$ cat config.mk
export PLATFORM = asap7
export DESIGN_NAME = ins_memory_banked
export DESIGN_NICKNAME = d
export VERILOG_FILES = /design/src/rtl/ins_memory_banked.sv
export SDC_FILE = /design/constraint.sdc
export NUM_CORES = 1
export LEC_CHECK = 0
export ABC_AREA = 1
export BUFFER_PORTS_ARGS = -buffer_cell BUFx2_ASAP7_75t_R
export CAP_MARGIN = 20
export CORE_MARGIN = 1.2
export CORE_UTILIZATION = 57
export CORNER = BC
export DETAILED_ROUTE_END_ITERATION = 6
export PLACE_DENSITY = 0.78
export RECOVER_POWER = 100
export SLEW_MARGIN = 40
export SYNTH_ARGS = -nofsm -noshare
export SYNTH_HDL_FRONTEND = slang
export SYNTH_SLANG_ARGS = --single-unit
export TNS_END_PERCENT = 50
$ cat constraint.sdc
# times in ps, capacitances in fF
create_clock -name clk -period 220 [get_ports clk]
set_input_delay 11 -clock clk [delete_from_list [all_inputs] [get_ports clk]]
set_output_delay 11 -clock clk [all_outputs]
set_load 10 [all_outputs]
$ cat src/rtl/ins_memory_banked.sv
// Banked, run-time loadable instruction store; fetch latency 1 cycle (registered ins_val).
// Load port stalls on load_valid=0, deasserts load_ready outside LOAD; fetch is refused while its bank loads.
module ins_memory_banked #(
  parameter int                   WORD_SIZE  = 8,
  parameter int                   INDEX_SIZE = 4,
  parameter int                   BANK_BITS  = 2,
  parameter logic [WORD_SIZE-1:0] FILL_WORD  = '0
) (
  input  logic                  clk,
  input  logic                  rst_n,
  input  logic [INDEX_SIZE-1:0] prog_count,
  input  logic                  rd_en,
  output logic [WORD_SIZE-1:0]  ins_val,
  output logic                  ins_valid,
  input  logic [BANK_BITS-1:0]  bank_sel,
  input  logic                  bank_sel_we,
  output logic [BANK_BITS-1:0]  active_bank,
  input  logic                  load_start,
  input  logic [BANK_BITS-1:0]  load_bank,
  input  logic [WORD_SIZE-1:0]  load_data,
  input  logic                  load_valid,
  input  logic                  load_last,
  output logic                  load_ready,
  output logic                  load_busy,
  output logic                  load_done
);

  localparam int NUM_INS   = 2 ** INDEX_SIZE;
  localparam int NUM_BANKS = 2 ** BANK_BITS;
  localparam logic [INDEX_SIZE-1:0] LAST_PTR = '1;

  typedef enum logic [1:0] {
    IDLE = 2'd0,
    LOAD = 2'd1,
    FILL = 2'd2,
    DONE = 2'd3
  } state_t;

  state_t                  state_q, state_d;
  logic [INDEX_SIZE-1:0]   wr_ptr_q, wr_ptr_d;
  logic [BANK_BITS-1:0]    tgt_bank_q, tgt_bank_d;
  logic [BANK_BITS-1:0]    active_bank_q;
  logic [WORD_SIZE-1:0]    ins_val_q;
  logic                    ins_valid_q;

  logic                    mem_we;
  logic [WORD_SIZE-1:0]    mem_wdata;
  logic                    fetch_conflict;

  // Not reset: program contents survive a reset, including a partially loaded bank.
  logic [WORD_SIZE-1:0]    mem_q [NUM_BANKS][NUM_INS];

  always_comb begin
    state_d    = state_q;
    wr_ptr_d   = wr_ptr_q;
    tgt_bank_d = tgt_bank_q;
    mem_we     = 1'b0;
    mem_wdata  = load_data;
    case (state_q)
      IDLE: begin
        if (load_start) begin
          state_d    = LOAD;
          tgt_bank_d = load_bank;
          wr_ptr_d   = '0;
        end
      end
      LOAD: begin
        if (load_valid) begin
          mem_we = 1'b1;
          if (wr_ptr_q == LAST_PTR) begin
            state_d = DONE;
          end else begin
            wr_ptr_d = wr_ptr_q + 1'b1;
            if (load_last) state_d = FILL;
          end
        end
      end
      FILL: begin
        mem_we    = 1'b1;
        mem_wdata = FILL_WORD;
        if (wr_ptr_q == LAST_PTR) state_d = DONE;
        else                      wr_ptr_d = wr_ptr_q + 1'b1;
      end
      DONE:    state_d = IDLE;
      default: state_d = IDLE;
    endcase
  end

  always_ff @(posedge clk or negedge rst_n) begin
    if (!rst_n) begin
      state_q    <= IDLE;
      wr_ptr_q   <= '0;
      tgt_bank_q <= '0;
    end else begin
      state_q    <= state_d;
      wr_ptr_q   <= wr_ptr_d;
      tgt_bank_q <= tgt_bank_d;
    end
  end

  always_ff @(posedge clk) begin
    if (mem_we) mem_q[tgt_bank_q][wr_ptr_q] <= mem_wdata;
  end

  // The bank being rewritten cannot be fetched, so read/write of one address never collides.
  assign fetch_conflict = ((state_q == LOAD) || (state_q == FILL)) &&
                          (tgt_bank_q == active_bank_q);

  always_ff @(posedge clk or negedge rst_n) begin
    if (!rst_n) begin
      ins_val_q     <= '0;
      ins_valid_q   <= 1'b0;
      active_bank_q <= '0;
    end else begin
      if (rd_en && !fetch_conflict) begin
        ins_val_q   <= mem_q[active_bank_q][prog_count];
        ins_valid_q <= 1'b1;
      end else begin
        ins_valid_q <= 1'b0;
      end
      if (bank_sel_we) active_bank_q <= bank_sel;
    end
  end

  assign ins_val     = ins_val_q;
  assign ins_valid   = ins_valid_q;
  assign active_bank = active_bank_q;
  assign load_ready  = (state_q == LOAD);
  assign load_busy   = (state_q == LOAD) || (state_q == FILL);
  assign load_done   = (state_q == DONE);

endmodule

# Word-level counts from Yosys, hierarchy flattened
# Memories as Yosys holds them, arrays and structs flattened.
# Cells that the tools add are included.
[word_totals]
ff_bits = 19
mem_bits_rw = 512
input_bits = 23
wordCells = 53
memories = 1
[memory_table]
columns = ["name", "depth", "word_bits", "read_ports", "rd_clocked_by_memory_dff", "wr", "line_no", "text"]
rows = [
  ["mem_q", 4, 128, 1, 0, 1, "51", "logic [WORD_SIZE-1:0] mem_q [NUM_BANKS][NUM_INS];"],
]
[op_classes]
add_sub_neg = 1
magnitude_cmp = 3
n_eq_ne = 9
n_mux = 21
n_bitwise = 2
reduce_logical = 10
[ops]
columns = ["operator", "count"]
rows = [
  ["128-bit two-way mux", 1],
  ["8-bit binary-select mux with 4-bit select", 1],
  ["8-bit demux with 4-bit select", 1],
  ["8-bit two-way mux", 4],
  ["4-bit two-way mux", 3],
  ["4-bit case mux with 3 select lines", 1],
  ["5-bit >= comparator, second input constant", 2],
  ["2-bit two-way mux", 5],
  ["4-bit NOT with 5-bit output", 2],
  ["2-bit case mux with 4 select lines", 1],
  ["2-bit inequality test, second input constant", 3],
  ["5-bit by 1-bit < comparator with 1-bit output, second input constant", 1],
  ["4-bit by 1-bit adder with 4-bit output, second input constant", 1],
  ["2-bit == test, second input constant", 2],
  ["4-bit == test, second input constant", 1],
  ["4-bit AND reduction", 1],
  ["1-bit logical AND", 3],
  ["1-bit two-way mux", 3],
  ["3-bit by 2-bit inequality test with 1-bit output, second input constant", 1],
  ["3-bit AND reduction", 1],
  ["3-bit nonzero test", 1],
  ["2-bit by 1-bit == test with 1-bit output, second input constant", 1],
  ["2-bit == test", 1],
  ["2-bit zero test", 1],
  ["other kinds (4)", 4],
]

# Logic depth before layout (Yosys ltp)
# Gate-level depths: netlist of run 1.
[depth]
ltp_word = 6
ltp_mapped = 12

# Worst setup path before layout of run 1
# OpenSTA, ideal clock, no wires.
[synth_path]
path_kind = "reg-to-reg"
start = "reg state_q[1]"
end = "mem mem_q[3][87] in the netlist's numbering"
arrival_time_ps = 233.1
required_time_ps = 204.9
slack_ps = -28.2
stages_incl_launch_ff = 10
n_path_buf = 1
synth_period_minus_slack_ps = 248.2
cell_sequence = "DFFASRHQNx1 > INVx4 > NOR2x2 > AO21x2 > INVx4 > NOR2x2 > AND2x4 > NAND2x2 > BUFx3 > OA21x2"
[synth_between]
elab_chain_cells = 4
word_cells_on_any_way = 6
[synth_rtl]
columns = ["item", "line_no", "text"]
rows = [
  ["start, declared", "39", "state_t state_q, state_d;"],
  ["start signal, assigned", "95", "state_q <= state_d;"],
  ["2-bit by 1-bit == test with 1-bit output", "-", ""],
  ["named net load_ready", "23", "output logic load_ready,"],
  ["1-bit case mux with 2 select lines", "59", "case (state_q)"],
  ["1-bit two-way mux", "102", "if (mem_we) mem_q[tgt_bank_q][wr_ptr_q] <= mem_wdata;"],
  ["128-bit two-way mux (implied by the code)", "102", ""],
  ["end, declared", "51", ""],
]
# The timed path passes the listed nets, and every way through them passes these cells.

# Worst setup path after layout of run 1
[layout_path]
start = "reg active_bank_q[0], in the netlist active_bank[0]"
end = "reg ins_val_q[6], in the netlist ins_val[6]"
[layout_between]
elab_chain_cells = 4
word_cells_on_any_way = 8
[layout_rtl]
columns = ["item", "line_no", "text"]
rows = [
  ["start, declared", "42", "logic [BANK_BITS-1:0] active_bank_q;"],
  ["start signal, assigned", "121", "if (bank_sel_we) active_bank_q <= bank_sel;"],
  ["memory 4 x 128 bit / 2-bit == test (equally long branches)", "-", ""],
  ["8-bit binary-select mux with 4-bit select / 1-bit logical AND (equally long branches)", "116, 106", ""],
  ["8-bit two-way mux (implied by the code) / 1-bit zero test (equally long branches)", "116, 115", ""],
  ["8-bit two-way mux (implied by the code) / 1-bit logical AND (equally long branches)", "116, 115", ""],
  ["end signal, assigned", "116", "ins_val_q <= mem_q[active_bank_q][prog_count];"],
  ["end, declared", "43", "logic [WORD_SIZE-1:0] ins_val_q;"],
]
# Parallel ways exist; a longest one is shown, timed or not. The select of a mux whose other input is x is not followed.
# A chain may end at the register's enable or synchronous reset.

==> impl_metrics.py, run 1 <==
metrics = {
    "synth": {
        "synth_flop_cell": "DFFHQNx1",
        "synth_warnings": 1,
        "ys_types": 32,
        "synthCells": 3188,
        "netlist_area_um2": 395,
        "synthArstFlopShare_pct": 3.58,
        "postSynthAreaPerCell_um2": 0.124,
        "ys_ff_latch": 531,
        "ys_seq_area_share_pct": 39.6,
    },
    "global_route": {
        "grt_overflow": 0,
        "grt_pass1_wl_um": 13900,
        "grt.total_usage_pct": 13.1,
        "grt_max_degree": 35,
        "grt_pass1_vias": 25100,
    },
    "placed_design": {
        "finalWeightedCongestion": 0.604,
        "io_buffers": 36,
        "dp_hpwl_um": 6160,
    },
    "worst_setup_path": {
        "worstSetupPathType": "flop to flop",
        "worstSetupStartpoint": "active_bank[0]",
        "timing.rr.start": "active_bank[0]",
        "crit_arrival_ps": 309,
        "r2r_cells": 12,
        "start_kind": "flop",
        "worst_setup_path_end_kind": "flop",
        "ff2ff_setup_slack_ps": -18,
        "cp.required_ps": 290,
        "rr_endpoint": "ins_val[6]",
        "cp_max_fo": 9,
        "crit_end": "ins_val[6]",
    },
    "die": {
        "fp.dieW_um": 28.7,
        "initial_core_util_pct": 58.1,
        "io_pins": 37,
        "die_height_um": 28.7,
        "fp-row-count": 96,
        "die-area_um2": 825,
        "fp.coreArea_um2": 680,
    },
    "route": {
        "viasPerCell": 7.65,
        "first_pass_iters": 4,
        "dr_wl_m3_um": 4670,
        "drt_iter0_markers": 509,
        "route.detailed.drc": 0,
        "wirelength_m2_um": 3380,
        "wl_um": 9570,
        "wl_m4_um": 1400,
        "drt-wirelength-per-cell_um": 2.59,
        "via_count": 28300,
        "ant_nets": 0,
        "maxUsedRoutingLayer": "M5",
    },
    "cts": {
        "cts_made_buffers": 28,
        "cts_tree": "built",
        "clock_path_buffers": 3,
        "worstSkewPairLatency_ps": 80,
        "path_clk_slew_ps": 17,
        "cts.sinks": 531,
        "htree_levels": 1,
        "cts_root_buf": "BUFx8",
    },
    "power": {
        "total_leakage_power_nw": 301,
        "finalPower_mw": 14.6,
        "peakVddDrop_v": 0.0145,
        "power_density_nw_per_um2": 32400,
    },
    "sta": {
        "finalCriticalPeriod_ps": 238,
        "tns_ps": -1406,
        "fmax_ghz": 4.20,
        "fin_crit_sh_pct": 108,
        "finalMaxSlewViolations": 0,
        "postLayoutSetupSlackWorst_ps": -18.2,
        "finalSetupViolCount": 330,
        "slew-limit-headroom_pct": 70.7,
        "rsz0062_at_grt": "true",
        "fin_skew_ps": 9.08,
        "hold-worst-slack_ps": 4.59,
        "worstMarginPinSlew_ps": 93.9,
        "finalHoldViolCount": 0,
    },
    "final_layout": {
        "fin_util_pct": 66.0,
        "nNetsFinal": 3462,
        "num_antenna_cells": 0,
        "fillerInstances": 3282,
        "syn_to_final_growth_pct": 13.7,
        "drive_gt1_share_pct": 27.9,
    },
    "outcome": {
        "violations": "negative setup slack",
        "status": "finished with violations",
    },
    "flow_run": {
        "cap_viol_max_count": 0,
    },
    "worst_hold_path": {
        "min_path_type": "primary input to flop",
    },
}
## timing repair
action,4_1_cts,5_1_grt
setup endpoints to repair,378,511
pin swaps,42,67
hold buffers,67,2
cloned,15,28
setup buffers,47,38
resized for setup,75,138
hold endpoints to repair,257,3
## registers in the layout, indices dropped and copies added (netlist names)
name and flops:
state_q 2, active_bank 2, ins_val 8, tgt_bank_q 2, mem_q 512, wr_ptr_q 4, ins_valid 1
## cell families after synthesis
group | Yosys count | synth area share (%)
buffers and inverters | 591 | 9.02
AOI/OAI and AO/OA | 1154 | 30.1
other | 1 | 0.0111
DFF | 531 | 39.6
xor gates and xnor gates | 2 | 0.0812
and+or+nand+nor | 909 | 21.2
## how the worst min path moves through the flow
stage | from | to | slack (ps) | depth (start not counted)
after CTS | load_data[3] | mem_q[3][3] | 0.5 | 5
after detailed placement | rst_n | state_q[1] | 20 | 1
after global routing | prog_count[0] | ins_val[4] | 3 | 8
after floorplan | rst_n | active_bank[0] | -6 | 0
after global placement | rst_n | state_q[1] | 20 | 1
final | prog_count[0] | ins_val[4] | 5 | 8
## cells in the final DEF (no fill, tap or decap), types with 6 or more instances in the layout
master       instances
AND2x2              20
AND2x4              13
AO21x1             402
AO21x2              37
AOI211x1             7
AOI21x1            217
BUFx12f             20
BUFx16f             26
BUFx2              116
BUFx3              116
BUFx4f              13
BUFx6f             158
DFFASRHQNx1         19
DFFHQNx1           512
INVx1              351
NAND2x1            324
NAND2x2             72
NOR2x1             429
NOR2x2              51
OA21x2             282
OAI21x1            203
OAI22x1              6
OR2x2               11
TIEHIx1             19
## through the flow
step           setup slack, ps  area [µm²]  cells
2_1_floorplan            -23.6         397   3206
3_3_place_gp             -9.92         409   3455
3_5_place_dp             -11.1         409   3455
4_1_cts                  -14.1         436   3635
5_1_grt                  -25.3         449   3701
6_report                 -18.2         449   3701
## synthesized netlist by cell type (2+ instances only)
cell type,n,area share [%]
AND2x2,21,0.47
AND2x4,13,0.48
AND3x2,3,0.078
AO21x1,403,8.9
AO21x2,36,0.93
AOI211x1,7,0.31
AOI21x1,217,6.4
BUFx2,134,2.5
BUFx3,61,1.4
BUFx4,10,0.26
BUFx4f,2,0.059
BUFx5,3,0.089
BUFx6f,21,0.78
DFFASRHQNx1,19,1.8
DFFHQNx1,512,38
INVx1,357,4.0
INVx4,2,0.044
NAND2x1,325,7.2
NAND2x2,51,1.9
NOR2x1,476,11
NOR2x2,4,0.15
OA21x2,282,7.3
OAI21x1,203,6.0
OAI22x1,6,0.22
OR2x2,11,0.24
OR3x1,2,0.044
XOR2x2,2,0.081
## power by group
group | internal (mW) | switching (mW)
clock | 1.49 | 1.34
sequential | 5.61 | 0.605
combinational | 2.40 | 3.11
total | 9.50 | 5.05
## critical path, cell delays in order, from the launching register on
cell and delay (ps):
DFFASRHQNx1 47, BUFx6f 18, BUFx6f 16, BUFx12f 18
BUFx12f 18, BUFx6f 15, AO21x1 17, AOI21x1 11
NOR2x1 9, OAI21x1 13, AOI21x1 9, OAI21x1 13
AOI21x1 10
## final cells by class
type / instances / area (µm²) / area share, %
multi-input cells: 2085 / 209 / 46.5
flip-flops and latches: 531 / 157 / 34.8
repair buffers: 414 / 47.6 / 10.6
inverters: 360 / 16.1 / 3.58
clock buffers: 44 / 11.5 / 2.56
well taps: 241 / 7.03 / 1.56
clock inverters: 7 / 0.933 / 0.208
tie cells: 19 / 0.831 / 0.185
## layer usage
| metal | track usage (%) | vias to the layer above |
|---|---|---|
| M3 | 27.0 | 1998 |
| M4 | 2.54 | 92 |
| M5 | 1.31 | 0 |
| M6 | 0 | 0 |
| M7 | 0 | - |
| M2 | 32.9 | 15600 |
| M1 | - | 10700 |
(Power assumes the default switching activity.)
==> run 2, diff against run 1 <==
--- a/config.mk
+++ b/config.mk
@@ -9,11 +9,13 @@
 export BUFFER_PORTS_ARGS = -buffer_cell BUFx2_ASAP7_75t_R
 export CAP_MARGIN = 20
 export CORE_MARGIN = 1.2
-export CORE_UTILIZATION = 57
+export CORE_UTILIZATION = 55
 export CORNER = BC
 export DETAILED_ROUTE_END_ITERATION = 6
-export PLACE_DENSITY = 0.78
+export PLACE_DENSITY = 0.76
 export RECOVER_POWER = 100
+export SETUP_SLACK_MARGIN = 2.0
+export SKIP_LAST_GASP = 1
 export SLEW_MARGIN = 40
 export SYNTH_ARGS = -nofsm -noshare
 export SYNTH_HDL_FRONTEND = slang
==> run 2 against run 1 <==
  * The flow still finishes with violations (negative setup slack)
  * Die area is 3.3% higher
  * Worst hold slack got worse by 3.2 ps
  * Critical path depth down 1
  * Non-clock buffer count fell by 12
  * Cell area grew 0.44%
  * Clock power is 7% higher
==> impl_metrics.py, run 2 (same netlist as run 1, synthesis figures left out) <==
metrics = {
    "sta": {
        "postLayoutSetupSlackWorst_ps": -20.7,
        "slew-limit-headroom_pct": 65.8,
        "finalMaxSlewViolations": 0,
        "fmax_ghz": 4.15,
        "fin_skew_ps": 14.2,
        "finalHoldViolCount": 0,
        "finalSetupViolCount": 441,
        "worstMarginPinSlew_ps": 110,
        "finalCriticalPeriod_ps": 241,
        "rsz0062_at_grt": "true",
        "fin_crit_sh_pct": 109,
    },
    "die": {
        "die-area_um2": 852,
        "io_pins": 37,
        "fp.dieW_um": 29.2,
        "fp.coreArea_um2": 707,
        "die_height_um": 29.2,
        "fp-row-count": 98,
        "initial_core_util_pct": 55.8,
    },
    "route": {
        "ant_nets": 0,
        "drt-wirelength-per-cell_um": 2.61,
        "viasPerCell": 7.69,
        "first_pass_iters": 4,
        "drt_iter0_markers": 570,
        "route.detailed.drc": 0,
        "via_count": 28400,
        "wl_um": 9650,
    },
    "power": {
        "finalPower_mw": 14.7,
        "total_leakage_power_nw": 304,
        "power_density_nw_per_um2": 32600,
        "peakVddDrop_v": 0.0173,
    },
    "placed_design": {
        "dp_hpwl_um": 6240,
        "dp_slack_ps": -11.5,
        "io_buffers": 36,
        "finalWeightedCongestion": 0.602,
    },
    "cts": {
        "cts_root_buf": "BUFx8",
        "cts.sinks": 531,
        "cts_tree": "built",
        "path_clk_slew_ps": 24,
        "clock_path_buffers": 3,
        "htree_levels": 1,
        "cts_made_buffers": 28,
        "worstSkewPairLatency_ps": 83,
    },
    "final_layout": {
        "mostFrequentLayoutCells": "DFFHQNx1, NOR2x1, AO21x1",
        "drive_gt1_share_pct": 28.5,
        "multi_input_area_um2": 210,
        "nNetsFinal": 3446,
        "ff_latch_area_um2": 157,
        "syn_to_final_growth_pct": 14.2,
        "num_antenna_cells": 0,
        "layout_commonest_cell": "DFFHQNx1",
        "fillerInstances": 3393,
        "top_register": "mem_q",
        "fin_util_pct": 63.8,
        "largest_register_ffs": 512,
    },
    "worst_setup_path": {
        "rr_endpoint": "mem_q[0][47]",
        "cp.required_ps": 290,
        "ff2ff_setup_slack_ps": -21,
        "timing.rr.start": "state_q[0]",
        "start_kind": "flop",
        "cp_max_fo": 8,
        "r2r_cells": 11,
        "worstSetupPathType": "flop to flop",
        "crit_arrival_ps": 310,
        "worst_setup_path_end_kind": "flop",
    },
    "worst_hold_path": {
        "hold_path.startpoint": "load_start",
        "min_path_type": "primary input to flop",
        "hold_depth": 6,
        "holdPathEnd": "tgt_bank_q[1]",
    },
    "outcome": {
        "status": "finished with violations",
        "violations": "negative setup slack",
    },
    "global_route": {
        "grt_max_degree": 33,
        "grt_pass1_wl_um": 14100,
        "grt_overflow": 0,
        "grt.total_usage_pct": 12.9,
        "grt_pass1_vias": 25000,
    },
    "flow_run": {
        "cap_viol_max_count": 0,
    },
}
## run 2: cell types whose count changed in the layout (fill, tap and decap cells not counted), sizes merged
cell   before  now
BUF       458  444
INV       366  369
NAND2     396  391
## run 2: worst max-delay path by stage
stage,start,to,slack (ps)
2_1_floorplan,state_q[1],mem_q[3][93],-24
3_3_place_gp,state_q[1],mem_q[3][23],-11
3_5_place_dp,state_q[1],mem_q[0][54],-11
4_1_cts,state_q[0],mem_q[0][55],-12
5_1_grt,state_q[0],mem_q[0][47],-24
6_report,state_q[0],mem_q[0][47],-21
## run 2: timing repair
item / 4_1_cts / 5_1_grt
setup buffers: 61 / 18
pin swaps: 41 / 62
gates cloned: 28 / 21
resized for setup: 102 / 138
hold buffers: 67 / 2
endpoints found under the setup margin: 469 / 494
hold endpoints to repair: 289 / 2
## run 2: area by class of cell
cell class              instances  area share (%)
repair inverters                1          0.0194
inverters                     360            3.56
repair buffers                402            10.4
clock buffers                  42            2.77
tie cells                      19           0.184
flip-flops and latches        531            34.7
well taps                     246            1.59
multi-input cells            2080            46.5
clock inverters                 9           0.233
## run 2: power by group
| group | switching (mW) | internal, mW |
|---|---|---|
| clock | 1.36 | 1.66 |
| sequential | 0.626 | 5.61 |
| combinational | 3.08 | 2.37 |
## run 2: critical path: stages, from the launching register on
cell and delay [ps]:
DFFASRHQNx1 48, BUFx3 19, NAND2x2 9, INVx2 6, AO21x2 26, INVx4 11
NOR2x2 14, AND2x4 26, NAND2x2 13, BUFx6f 21, NOR2x1 9, AO21x1 17
## run 2: metrics by stage
stage	std cells	setup TNS (ps)	hold slack (ps)	area (µm²)
global placement	3442	-2360	22.5	408
CTS	3649	-1650	0.0530	440
detailed placement	3442	-2353	22.4	408
global route	3690	-6358	0.463	451
floorplan	3206	-9637	-5.90	397
finish	3690	-3929	1.38	451
## run 2: layer usage
metal  GRT usage, %  wire, µm  up-vias
M1                -         -    10600
M2             32.4      3490    15600
M3             26.2      4690     1987
M4             2.48      1320      132
M5             1.42       141        6
M6                0         4        0
M7                0         0        -
